===== src/rtl/univ_shift_reg.sv =====
// Universal N-bit shift register: hold / shift right / shift left / parallel load.
// Latency: 1 clock from the sampling edge of ctrl/d to q; q is driven straight from flops.
// Backpressure: none; a new operation is accepted on every rising clk edge.
// Optional: define UNIV_SHIFT_REG_SOUT_EN to add the registered serial-out ports so_r / so_l.

module univ_shift_reg #(
    parameter int N = 4
) (
    input  logic         clk,
    input  logic         rst,
    input  logic [1:0]   ctrl,
    input  logic [N-1:0] d,
`ifdef UNIV_SHIFT_REG_SOUT_EN
    output logic         so_r,
    output logic         so_l,
`endif
    output logic [N-1:0] q
);

    localparam logic [1:0] OP_HOLD  = 2'b00;
    localparam logic [1:0] OP_SHR   = 2'b01;
    localparam logic [1:0] OP_SHL   = 2'b10;
    localparam logic [1:0] OP_LOAD  = 2'b11;

    logic [N-1:0] r_q;
    logic [N-1:0] r_d;

    // Next-state select; shifts fill from the matching end of d so repeated
    // shifts saturate to the fill bit rather than wrapping around.
    always_comb begin
        r_d = r_q;
        case (ctrl)
            OP_HOLD: r_d = r_q;
            OP_SHR:  r_d = {d[N-1], r_q[N-1:1]};
            OP_SHL:  r_d = {r_q[N-2:0], d[0]};
            OP_LOAD: r_d = d;
            default: r_d = r_q;
        endcase
    end

    // Main register; reset clears it immediately and keeps it clear while low.
    always_ff @(posedge clk or negedge rst) begin
        if (!rst) begin
            r_q <= '0;
        end else begin
            r_q <= r_d;
        end
    end

    assign q = r_q;

`ifdef UNIV_SHIFT_REG_SOUT_EN
    logic so_r_q;
    logic so_r_d;
    logic so_l_q;
    logic so_l_d;

    // Capture the bit that falls off each end; each holds on every other op.
    always_comb begin
        so_r_d = so_r_q;
        so_l_d = so_l_q;
        if (ctrl == OP_SHR) begin
            so_r_d = r_q[0];
        end
        if (ctrl == OP_SHL) begin
            so_l_d = r_q[N-1];
        end
    end

    // Serial-out flops share the register's reset so both clear together.
    always_ff @(posedge clk or negedge rst) begin
        if (!rst) begin
            so_r_q <= 1'b0;
            so_l_q <= 1'b0;
        end else begin
            so_r_q <= so_r_d;
            so_l_q <= so_l_d;
        end
    end

    assign so_r = so_r_q;
    assign so_l = so_l_q;
`endif

endmodule


===== config.mk =====
export PLATFORM = asap7
export DESIGN_NAME = univ_shift_reg
export DESIGN_NICKNAME = d
export VERILOG_FILES = /design/src/rtl/univ_shift_reg.sv
export SDC_FILE = /design/constraint.sdc
export NUM_CORES = 1
export LEC_CHECK = 0
export ABC_AREA = 1
export BUFFER_PORTS_ARGS = -buffer_cell BUFx2_ASAP7_75t_R
export CAP_MARGIN = 10
export CELL_PAD_IN_SITES_DETAIL_PLACEMENT = 1
export CELL_PAD_IN_SITES_GLOBAL_PLACEMENT = 2
export CORE_AREA = 1.2 1.2 5.3 5.5
export CORNER = TC
export CTS_CLUSTER_SIZE = 16
export DETAILED_ROUTE_END_ITERATION = 8
export DIE_AREA = 0 0 6.5 6.7
export PLACE_DENSITY_LB_ADDON = 0.1
export SYNTH_ARGS = -nofsm -noshare
export SYNTH_HDL_FRONTEND = slang
export SYNTH_SLANG_ARGS = --single-unit

===== constraint.sdc =====
# times in ps, capacitances in fF
create_clock -name clk -period 390 [get_ports clk]
set_clock_uncertainty 10 [all_clocks]
set_input_delay 19.5 -clock clk [delete_from_list [all_inputs] [get_ports clk]]
set_output_delay 19.5 -clock clk [all_outputs]
set_load 1 [all_outputs]

Word-level counts from Yosys, hierarchy flattened:

Index checks and enable logic that the tools add are counted.

* input port bits: 8
* register bits after elaboration: 4
* output and inout bits: 4

* reductions and logical operators: 1
* equal/unequal tests: 3
* multiplexer cells: 1

Operator list (count)
* case mux 4 bit (3 select lines): 1
* == test 2 bit (second input constant): 2
* == test 2 x 1 -> 1 bit (second input constant): 1
* zero test 2 bit: 1

Depth between registers and ports, before layout:

Gate-level depths: netlist (run 1).

* word-level depth: 2
* depth in mapped cells: 5
* mapped depth without buffers: 4

Worst setup path before layout (run 1):

No wires, ideal clock.

* kind: register to register
* from: register r_q[1] (netlist: q[1])
* to: register r_q[0] (netlist: q[0])
* stages on the path, launching flop included: 4
* clock period less this slack: 144.7 ps
* data required time: 354.6 ps
* buffers on the path: 0
* data arrival time: 109.3 ps
* path slack: 245.3 ps
* cell sequence: DFFASRHQNx1 > INVx1 > NAND2x1 > AOI22x1

* word-level cells in the longest chain between the ends: 1

Ends and longest elaborated chain
* start, declared: line 25 `logic [N-1:0] r_q;`
* start signal, assigned: line 46 `r_q <= r_d;`
* case mux 4 bit (3 select lines): line 32 `case (ctrl)`

Every way passes these cells.
A chain may end at the register's enable or synchronous reset.

Worst setup path after layout (run 1):

* from: register r_q[2] (netlist: q[2])
* to: output port q[2]

RTL lines
* end, declared: line 17 `output logic [N-1:0] q`

No word-level cell between the ends.

==> key figures, run 1 <==
Yosys
  – Synth Instances: 35
  – Avg Synthesized Cell Area: between 0.1 and 0.15 sq um
  – Unique masters post-synth: 12
  – Sequential share of the synthesized area: 0.354
  – Synthesized cell area: between 4 and 5 sq um
  – FF+latch count, synth: 4
  – Yosys warnings: 1

Floorplanning
  – Horiz. Die Dim: 6.50 microns
  – I/O Pins: 12
  – Starting Density: 0.261
  – Core area: 16.4 sq um
  – Die area: ~44 sq um
  – Die Y: approximately 6.7 microns
  – # rows: 15

Global route
  – Vias in the first global route: 394
  – First-pass GRT wire length: approximately 160 microns
  – GRT Overall Usage: 0.0320
  – Largest net degree at the start of global routing: 11
  – Remaining global-route overflow: 0

Clocking
  – # H-tree levels: 1
  – CTS tree: built
  – Clock sinks: 4
  – Clock tree buffer depth: 2
  – Clock latency on the worst-skew pair: approximately 35 ps
  – Root Driver: BUFx2
  – Clock slew at reported path FFs: about 10 ps
  – TritonCTS Buffers: 3

Final layout
  – Final core occ: 0.394
  – # nets final: 66
  – Fraction of layout cells with a size suffix above 1: 0.375
  – Max reg flops: 4
  – # diodes: 0
  – Fin cells: 86
  – Area grow syn2layout: 50.7%
  – Post-route design area: roughly 6.5 sq um

STA
  – Tcrit/Tclk final: 0.459
  – FMAX: between 5000 and 6000 MHz
  – Worst slew pin tran: approximately 50 ps
  – Final setup margin: between 200 and 250 ps
  – RSZ-0062 raised after global routing: no
  – Final setup viols: 0
  – Fin crit period: approximately 180 ps
  – Total Neg Setup Slack: 0 ps
  – Slew Limit Fails: 0
  – Fin. Hold Viols: 0
  – Max_slew headroom: 0.844
  – Smallest hold slack: between 0.8 and 0.9 ps

Route
  – Mean number of vias per cell: about 3.9
  – Residual DRC: 0
  – TritonRoute pass-1 iters: 2
  – Post-DRT Antenna Nets: 0
  – Final wirelength: 92 microns
  – WL/cell: about 1.1 microns
  – Initial drt markers: 1
  – Vias: around 340

Pwr
  – Sw frac: 0.344
  – Power Total: approximately 0.039 mW
  – Worst vdd ir: approximately 0.00097 V
  – Switch Pwr: between 0.01 and 0.015 mW
  – P per Cell Area: 6110 nW/um^2
  – Pint: 0.0259 mW
  – Comb pwr share: 0.312
  – Leakage power: about 3.7 nW
  – Portion of total power attributed to sequential cells: 0.354
  – Power share of the clock group: 0.334

Setup path
  – Element type at the critical path end: output port
  – Worst Path Required: around 360 ps
  – Worst reg2reg path depth: 3
  – Critical path arrival: around 150 ps
  – Critical path peak fanout: 3
  – Crit path launch type: flop
  – Crit Path Category: reg2out

Run status
  – Status: complete, no violations

Worst hold path
  – Hold Crit Depth: 2
  – Hold Path Class: in2reg

Placed design
  – Port Buffers: 11
  – Post-DP HPWL: approximately 75 microns
  – Dpl cell area: a little under 6 sq um
  – DP Worst Slack: between 200 and 250 ps
  – DP Cell Count: 77
  – GPL Wtd Cong: 0.458

Flow run
  – Max Cap Viol: 0
==> Yosys cell counts, drive strengths merged <==
library cell	n	share of area
NOR2	6	0.12
INV	7	0.071
AOI22	1	0.034
AND2	1	0.020
AOI21	5	0.14
AND3	2	0.041
NAND2	4	0.082
TIEHI	1	0.010
BUF	2	0.068
DFFASRHQN	4	0.35
XNOR2	1	0.041
OR3	1	0.020
==> path summary, 6_finish.rpt <==
path                            slack [ps]          endpoint              from
worst min-delay path                   0.9  q[0]$_DFFE_PN0N_           ctrl[1]
worst min register to register          67  q[3]$_DFFE_PN0N_  q[3]$_DFFE_PN0N_
max in group asynchronous              342  q[1]$_DFFE_PN0N_               rst
worst max register to register         244  q[3]$_DFFE_PN0N_  q[2]$_DFFE_PN0N_
worst max-delay path                   211              q[2]  q[2]$_DFFE_PN0N_
min in group asynchronous               13  q[3]$_DFFE_PN0N_               rst
==> power by group through the flow <==
| stage | Combinational [mW] | Clock (mW) | Sequential, mW |
|---|---|---|---|
| 4_1_cts | 0.0126 | 0.0135 | 0.0140 |
| 3_3_place_gp | 0.0114 | 0 | 0.0141 |
| 2_1_floorplan | 0.00854 | 0 | 0.0139 |
| 6_report | 0.0123 | 0.0132 | 0.0140 |
| 3_5_place_dp | 0.0116 | 0 | 0.0142 |
| 5_1_grt | 0.0133 | 0.0145 | 0.0141 |
==> worst max-delay path: stages, from the launching register on <==
cell and delay (ps):
DFFASRHQNx1 69, INVx1 22, BUFx2 23
==> area by class of cell <==
class                   count  area, sq um
repair buffers             17         1.24
fillers                   119         9.94
inverters                   7        0.306
well taps                  30        0.875
clock buffers               3        0.219
flip-flops and latches      4         1.52
multi-input cells          21         2.13
tie cells                   4        0.175
==> logic make-up (layout without fill, tap and decap cells) <==
group,after synthesis,count (layout),share of synthesized area
AOI/OAI and AO/OA,6,6,0.170
xor gates and xnor gates,1,1,0.0408
and+or+nand+nor,14,14,0.286
DFF,4,4,0.354
buffers and inverters,9,27,0.139
other,1,4,0.0102
==> layer usage <==
metal	GRT usage	vias to the layer above	wire length (microns)
M1	-	142	-
M2	0.0539	170	35
M3	0.0572	17	41
M4	0.0204	10	7
M5	0.0288	0	8
M6	0	0	0
M7	0	-	0
==> what timing repair did <==
item	in CTS	in global routing
hold buffers	6	0
setup buffers	0	0
hold endpoints to repair	7	0
resized for setup	0	0
==> placed cells by master, fill, tap and decap left out <==
cell	n
NOR2x1	6
NAND2x1	4
BUFx2	20
TIEHIx1	4
OR3x1	1
INVx1	7
DFFASRHQNx1	4
AOI21x1	5
AOI22x1	1
XNOR2x1	1
AND3x1	2
AND2x2	1
Power figures use the tool's default switching activity.
==> inputs of run 2 (changes only) <==
Clock period 390 ps to 170 ps, I/O delays scaled along.
==> key figures, run 2 (synthesized netlist as in run 1, its figures left out) <==
Route
  – M4 wire len: 7 microns (unchanged)
  – WL/cell: 1.07 microns (about the same)
  – TritonRoute pass-1 iters: 1 (was 2)
  – Residual DRC: 0 (unchanged)
  – Final wirelength: 96 microns (was 92 microns)
  – Mean number of vias per cell: 4.07 (was 3.94)
  – M2 wire length: 35 microns (unchanged)
  – Wire length on M3: 46 microns (was 41 microns)
  – Vias: 366 (was 339)
  – Post-DRT Antenna Nets: 0 (unchanged)
  – Initial drt markers: 0 (was 1)

Final layout
  – # diodes: 0 (unchanged)
  – # nets final: 70 (was 66)
  – Max reg flops: 4 (unchanged)
  – Fraction of layout cells with a size suffix above 1: 0.417 (was 0.375)
  – Commonest cells after routing, fill and taps aside: BUFx2, INVx1, NOR2x1 (unchanged)
  – Fillcell total: 131 (was 119)
  – Area grow syn2layout: 58.1% (was 50.7%)
  – Commonest non-fill, non-tap cell in the layout: BUFx2 (unchanged)
  – Fin cells: 90 (was 86)

Global route
  – Remaining global-route overflow: 0 (unchanged)
  – Largest net degree at the start of global routing: 11 (unchanged)
  – GRT Overall Usage: 0.0332 (was 0.0320)
  – First-pass GRT wire length: 168 microns (was 160 microns)
  – Vias in the first global route: 418 (was 394)

Floorplanning
  – Horiz. Die Dim: 6.50 microns (unchanged)
  – Die area: 43.6 sq um (unchanged)
  – Starting Density: 0.261 (unchanged)
  – Die Y: 6.70 microns (unchanged)
  – # rows: 15 (unchanged)
  – I/O Pins: 12 (unchanged)
  – Core area: 16.4 sq um (unchanged)

Pwr
  – Switch Pwr: 0.0321 mW (was 0.0136 mW)
  – Leakage power: 4.03 nW (was 3.68 nW)
  – P per Cell Area: 14000 nW/um^2 (was 6110 nW/um^2)
  – Portion of total power attributed to sequential cells: 0.331 (was 0.354)
  – Power share of the clock group: 0.318 (was 0.334)
  – Worst vdd ir: 0.00219 V (was 0.000967 V)
  – Sw frac: 0.339 (was 0.344)
  – Pint: 0.0627 mW (was 0.0259 mW)
  – Comb pwr share: 0.350 (was 0.312)
  – Power Total: 0.0948 mW (was 0.0395 mW)

Setup path
  – Critical path arrival: 172 ps (was 149 ps)
  – Element type at the critical path end: flop (was output port)
  – Worst-path cell chain: NOR2x1 -> NOR2x1 -> AOI22x1 -> BUFx2 (was INVx1 -> BUFx2)
  – CP peak stage delay: 62 ps (was 69 ps)
  – Cell mode on critical path: NOR2x1
  – Slowest cell on crit path: DFFASRHQNx1 (unchanged)
  – Worst Path Required: 179 ps (was 361 ps)
  – Reg-to-reg startpoint: q[0]$_DFFE_PN0N_ (was q[2]$_DFFE_PN0N_)
  – Critical path peak fanout: 2 (was 3)
  – Origin of the worst setup path: q[0]$_DFFE_PN0N_ (was q[2]$_DFFE_PN0N_)
  – Crit Path Category: reg2reg (was reg2out)
  – Crit path launch type: flop (unchanged)

STA
  – Max_slew headroom: 0.843 (was 0.844)
  – Tcrit/Tclk final: 0.959
  – Slew Limit Fails: 0 (unchanged)
  – Total Neg Setup Slack: 0 ps (unchanged)
  – Fin. Hold Viols: 0 (unchanged)
  – Fin crit period: 163 ps
  – Final setup viols: 0 (unchanged)
  – FMAX: 6130 MHz
  – RSZ-0062 raised after global routing: no (unchanged)
  – Worst slew pin tran: 50.4 ps (was 49.9 ps)

Clocking
  – Clock latency on the worst-skew pair: 35 ps (about the same)
  – Clock slew at reported path FFs: 11 ps (was 10 ps)
  – TritonCTS Buffers: 3 (unchanged)
  – Root Driver: BUFx2 (unchanged)
  – # H-tree levels: 1 (unchanged)
  – CTS tree: built (unchanged)
  – Clock tree buffer depth: 2 (unchanged)
  – Clock sinks: 4 (unchanged)

Run status
  – Status: complete, no violations (unchanged)

Worst hold path
  – Hold Path Class: in2async (was in2reg)

Placed design
  – GPL Wtd Cong: 0.458 (unchanged)
  – Post-DP HPWL: 73.5 microns (was 74.6 microns)
  – Port Buffers: 11 (unchanged)
  – DP Cell Count: 77 (unchanged)

Flow run
  – Max Cap Viol: 0 (unchanged)
-- run 2: power by group through the flow --
stage                     registers [mW]  logic [mW]  clock network, mW
final                             0.0314      0.0332             0.0302
after global routing              0.0317      0.0357             0.0332
after CTS                         0.0316      0.0321             0.0310
after detailed placement          0.0325      0.0265                  0
after global placement            0.0324      0.0262                  0
after floorplan                   0.0319      0.0196                  0
-- run 2: metrics by stage --
| stage | util | cell area [sq um] | worst slack [ps] | hold slack, ps |
|---|---|---|---|---|
| 3_5_place_dp | 0.354 | 5.80 | 18.2 | -5.54 |
| 5_1_grt | 0.413 | 6.78 | 0.0904 | 0.597 |
| 2_1_floorplan | - | 4.42 | 25.3 | -22.7 |
| 6_report | 0.413 | 6.78 | 6.89 | 1.82 |
| 3_3_place_gp | 0.354 | 5.80 | 20.1 | -5.90 |
| 4_1_cts | 0.408 | 6.69 | 4.65 | 1.53 |
-- run 2: worst paths after layout --
| path | endpoint | slack, ps | cells after the start |
|---|---|---|---|
| worst max-delay path | q[0]$_DFFE_PN0N_ | 7 | 4 |
| worst min-delay path | q[3]$_DFFE_PN0N_ | 2 | 4 |
| worst max register to register | q[0]$_DFFE_PN0N_ | 7 | 4 |
| worst min register to register | q[3]$_DFFE_PN0N_ | 67 | 2 |
| max in group asynchronous | q[1]$_DFFE_PN0N_ | 132 | 4 |
| min in group clk | q[2]$_DFFE_PN0N_ | 4 | 4 |
-- run 2: per-layer routing --
| layer | vias up | part of all wire | track usage |
|---|---|---|---|
| M1 | 150 | - | - |
| M2 | 190 | 0.36 | 0.0522 |
| M3 | 17 | 0.48 | 0.0640 |
| M4 | 9 | 0.073 | 0.0204 |
| M5 | 0 | 0.073 | 0.0288 |
| M6 | 0 | 0 | 0 |
| M7 | - | 0 | 0 |
-- run 2: what timing repair did --
item                                    CTS  global route
endpoints found under the setup margin    1             1
hold buffers                              8             0
gates resized for setup                   0             0
setup buffers                             1             1
hold endpoints to repair                  8             0
pin swaps                                 0             0
-- run 2: area by class of cell --
class / count / area (sq um) / area share
tap: 30 / 0.875 / 0.129
clock buffer: 3 / 0.219 / 0.0323
multi-input combinational: 21 / 2.13 / 0.314
sequential: 4 / 1.52 / 0.224
inverter: 7 / 0.306 / 0.0452
timing repair buffer: 21 / 1.56 / 0.230
tie: 4 / 0.175 / 0.0258
-- run 2: worst max-delay path: cells and delay by family (launching register included) --
kind | cells | cell delay [ps]
flip-flops | 1 | 62
AND/OR/NAND/NOR | 2 | 38
buffers and inverters | 1 | 20
AO/OA/AOI/OAI | 1 | 16
==> inputs of run 3 (changes only) <==
Settings changed: BUFFER_PORTS_ARGS -buffer_cell BUFx2_ASAP7_75t_R to -buffer_cell BUFx4_ASAP7_75t_R.
==> key figures, run 3 (synthesized netlist as in run 1, its figures left out) <==
Route
  – Mean number of vias per cell: 3.90 (was 4.07)
  – Wire length on M3: 41 microns (was 46 microns)
  – Residual DRC: 0 (unchanged)
  – Initial drt markers: 3 (was 0)
  – M2 wire length: 34 microns (was 35 microns)
  – WL/cell: 0.989 microns (was 1.07 microns)
  – TritonRoute pass-1 iters: 2 (was 1)
  – Post-DRT Antenna Nets: 0 (unchanged)
  – M4 wire len: 9 microns (was 7 microns)
  – Final wirelength: 88 microns (was 96 microns)
  – Vias: 347 (was 366)

Global route
  – Vias in the first global route: 409 (was 418)
  – GRT Overall Usage: 0.0306 (was 0.0332)
  – Largest net degree at the start of global routing: 11 (unchanged)
  – Remaining global-route overflow: 0 (unchanged)
  – First-pass GRT wire length: 154 microns (was 168 microns)

STA
  – Fin. Hold Viols: 0 (unchanged)
  – FMAX: 6230 MHz (was 6130 MHz)
  – Max_slew headroom: 0.883 (was 0.843)
  – Final setup viols: 0 (unchanged)
  – Tcrit/Tclk final: 0.945 (was 0.959)
  – Fin crit period: 161 ps (was 163 ps)
  – Slew Limit Fails: 0 (unchanged)
  – Worst slew pin tran: 37.5 ps (was 50.4 ps)
  – Total Neg Setup Slack: 0 ps (unchanged)
  – RSZ-0062 raised after global routing: no (unchanged)

Setup path
  – Crit Path Category: reg2reg (unchanged)
  – Crit path launch type: flop (unchanged)
  – Worst reg2reg path depth: 4 (unchanged)
  – Worst Path Required: 178 ps (was 179 ps)
  – Critical path peak fanout: 2 (unchanged)
  – Element type at the critical path end: flop (unchanged)
  – Critical path arrival: 169 ps (was 172 ps)

Final layout
  – Fraction of layout cells with a size suffix above 1: 0.407 (was 0.417)
  – # diodes: 0 (unchanged)
  – # nets final: 69 (was 70)
  – Final core occ: 0.428 (was 0.413)
  – Commonest non-fill, non-tap cell in the layout: BUFx4 (was BUFx2)
  – Area grow syn2layout: 63.9% (was 58.1%)
  – Commonest cells after routing, fill and taps aside: BUFx4, BUFx2, INVx1 (was BUFx2, INVx1, NOR2x1)
  – Max reg flops: 4 (unchanged)

Floorplanning
  – Die area: 43.6 sq um (unchanged)
  – # rows: 15 (unchanged)
  – I/O Pins: 12 (unchanged)
  – Horiz. Die Dim: 6.50 microns (unchanged)
  – Core area: 16.4 sq um (unchanged)
  – Starting Density: 0.261 (unchanged)
  – Die Y: 6.70 microns (unchanged)

Clocking
  – # H-tree levels: 1 (unchanged)
  – Clock sinks: 4 (unchanged)
  – TritonCTS Buffers: 3 (unchanged)
  – Root Driver: BUFx2 (unchanged)
  – CTS tree: built (unchanged)
  – Post-cts resize count: 0 (unchanged)
  – Clock tree buffer depth: 2 (unchanged)
  – Clock slew at reported path FFs: 10 ps (was 11 ps)
  – Clock latency on the worst-skew pair: 34 ps (was 35 ps)

Pwr
  – P per Cell Area: 13800 nW/um^2 (was 14000 nW/um^2)
  – Worst vdd ir: 0.00251 V (was 0.00219 V)
  – Leakage power: 4.54 nW (was 4.03 nW)

Run status
  – Status: complete, no violations (unchanged)

Placed design
  – Post-DP HPWL: 74.9 microns (was 73.5 microns)
  – GPL Wtd Cong: 0.463 (was 0.458)
  – Port Buffers: 11 (unchanged)

Flow run
  – Max Cap Viol: 0 (unchanged)

Worst hold path
  – Hold Crit Depth: 4
  – Hold Path Class: in2reg (was in2async)
[run 3: cell types whose count changed in the layout (fill, tap and decap cells not counted), sizes merged]
cell / before / now
BUF: 24 / 23
[run 3: timing repair]
action | 4_1_cts | 5_1_grt
setup buffers | 1 | 1
hold buffers | 7 | 0
pin swaps | 0 | 0
endpoints found under the setup margin | 1 | 1
endpoints found under the hold margin | 7 | 0
[run 3: final timing paths]
kind                                  startpoint                to  slack [ps]
worst max-delay path            q[0]$_DFFE_PN0N_  q[0]$_DFFE_PN0N_           9
worst min-delay path                        d[3]  q[3]$_DFFE_PN0N_           8
worst max register to register  q[0]$_DFFE_PN0N_  q[0]$_DFFE_PN0N_           9
worst min register to register  q[2]$_DFFE_PN0N_  q[3]$_DFFE_PN0N_          64
max in group asynchronous                    rst  q[0]$_DFFE_PN0N_         125
min in group asynchronous                    rst  q[1]$_DFFE_PN0N_           9
[run 3: cell type report]
cell class | instances | area, sq um
Inverter | 7 | 0.306
Timing Repair Buffer | 20 | 1.81
Clock buffer | 3 | 0.219
Multi-Input combinational cell | 21 | 2.13
Tie cell | 4 | 0.175
Tap cell | 30 | 0.875
Sequential cell | 4 | 1.52
Fill cell | 124 | 9.37
[run 3: layer usage]
layer | up-vias | track usage | share of wire
M1 | 147 | - | -
M2 | 172 | 0.0506 | 0.39
M3 | 20 | 0.0564 | 0.47
M4 | 8 | 0.0252 | 0.10
M5 | 0 | 0.0206 | 0.034
M6 | 0 | 0 | 0
M7 | - | 0 | 0
[run 3: worst max-delay path, cell delays in order, from the launching register on]
cell	delay, ps
DFFASRHQNx1	62
NOR2x1	22
NOR2x1	15
AOI22x1	15
BUFx2	20
[run 3: stage by stage]
stage | worst slack, ps | total power [mW] | hold slack (ps) | instance area [sq um] | cells
2_1_floorplan | 25.3 | 0.0515 | -22.7 | 4.42 | 38
3_3_place_gp | 22.2 | 0.0625 | -2.22 | 6.12 | 77
3_5_place_dp | 20.4 | 0.0629 | -2.12 | 6.12 | 77
4_1_cts | 1.62 | 0.0970 | 7.04 | 6.94 | 88
5_1_grt | 4.04 | 0.103 | 6.77 | 7.03 | 89
6_report | 9.42 | 0.0970 | 7.64 | 7.03 | 89
[run 3: where the power goes]
group / total (mW) / leakage, nW / internal [mW] / switching (mW)
sequential: 0.0309 / 0.735 / 0.0284 / 0.00252
clock: 0.0291 / 0.205 / 0.0177 / 0.0113
combinational: 0.0370 / 3.60 / 0.0202 / 0.0167
total: 0.0970 / 4.54 / 0.0663 / 0.0306
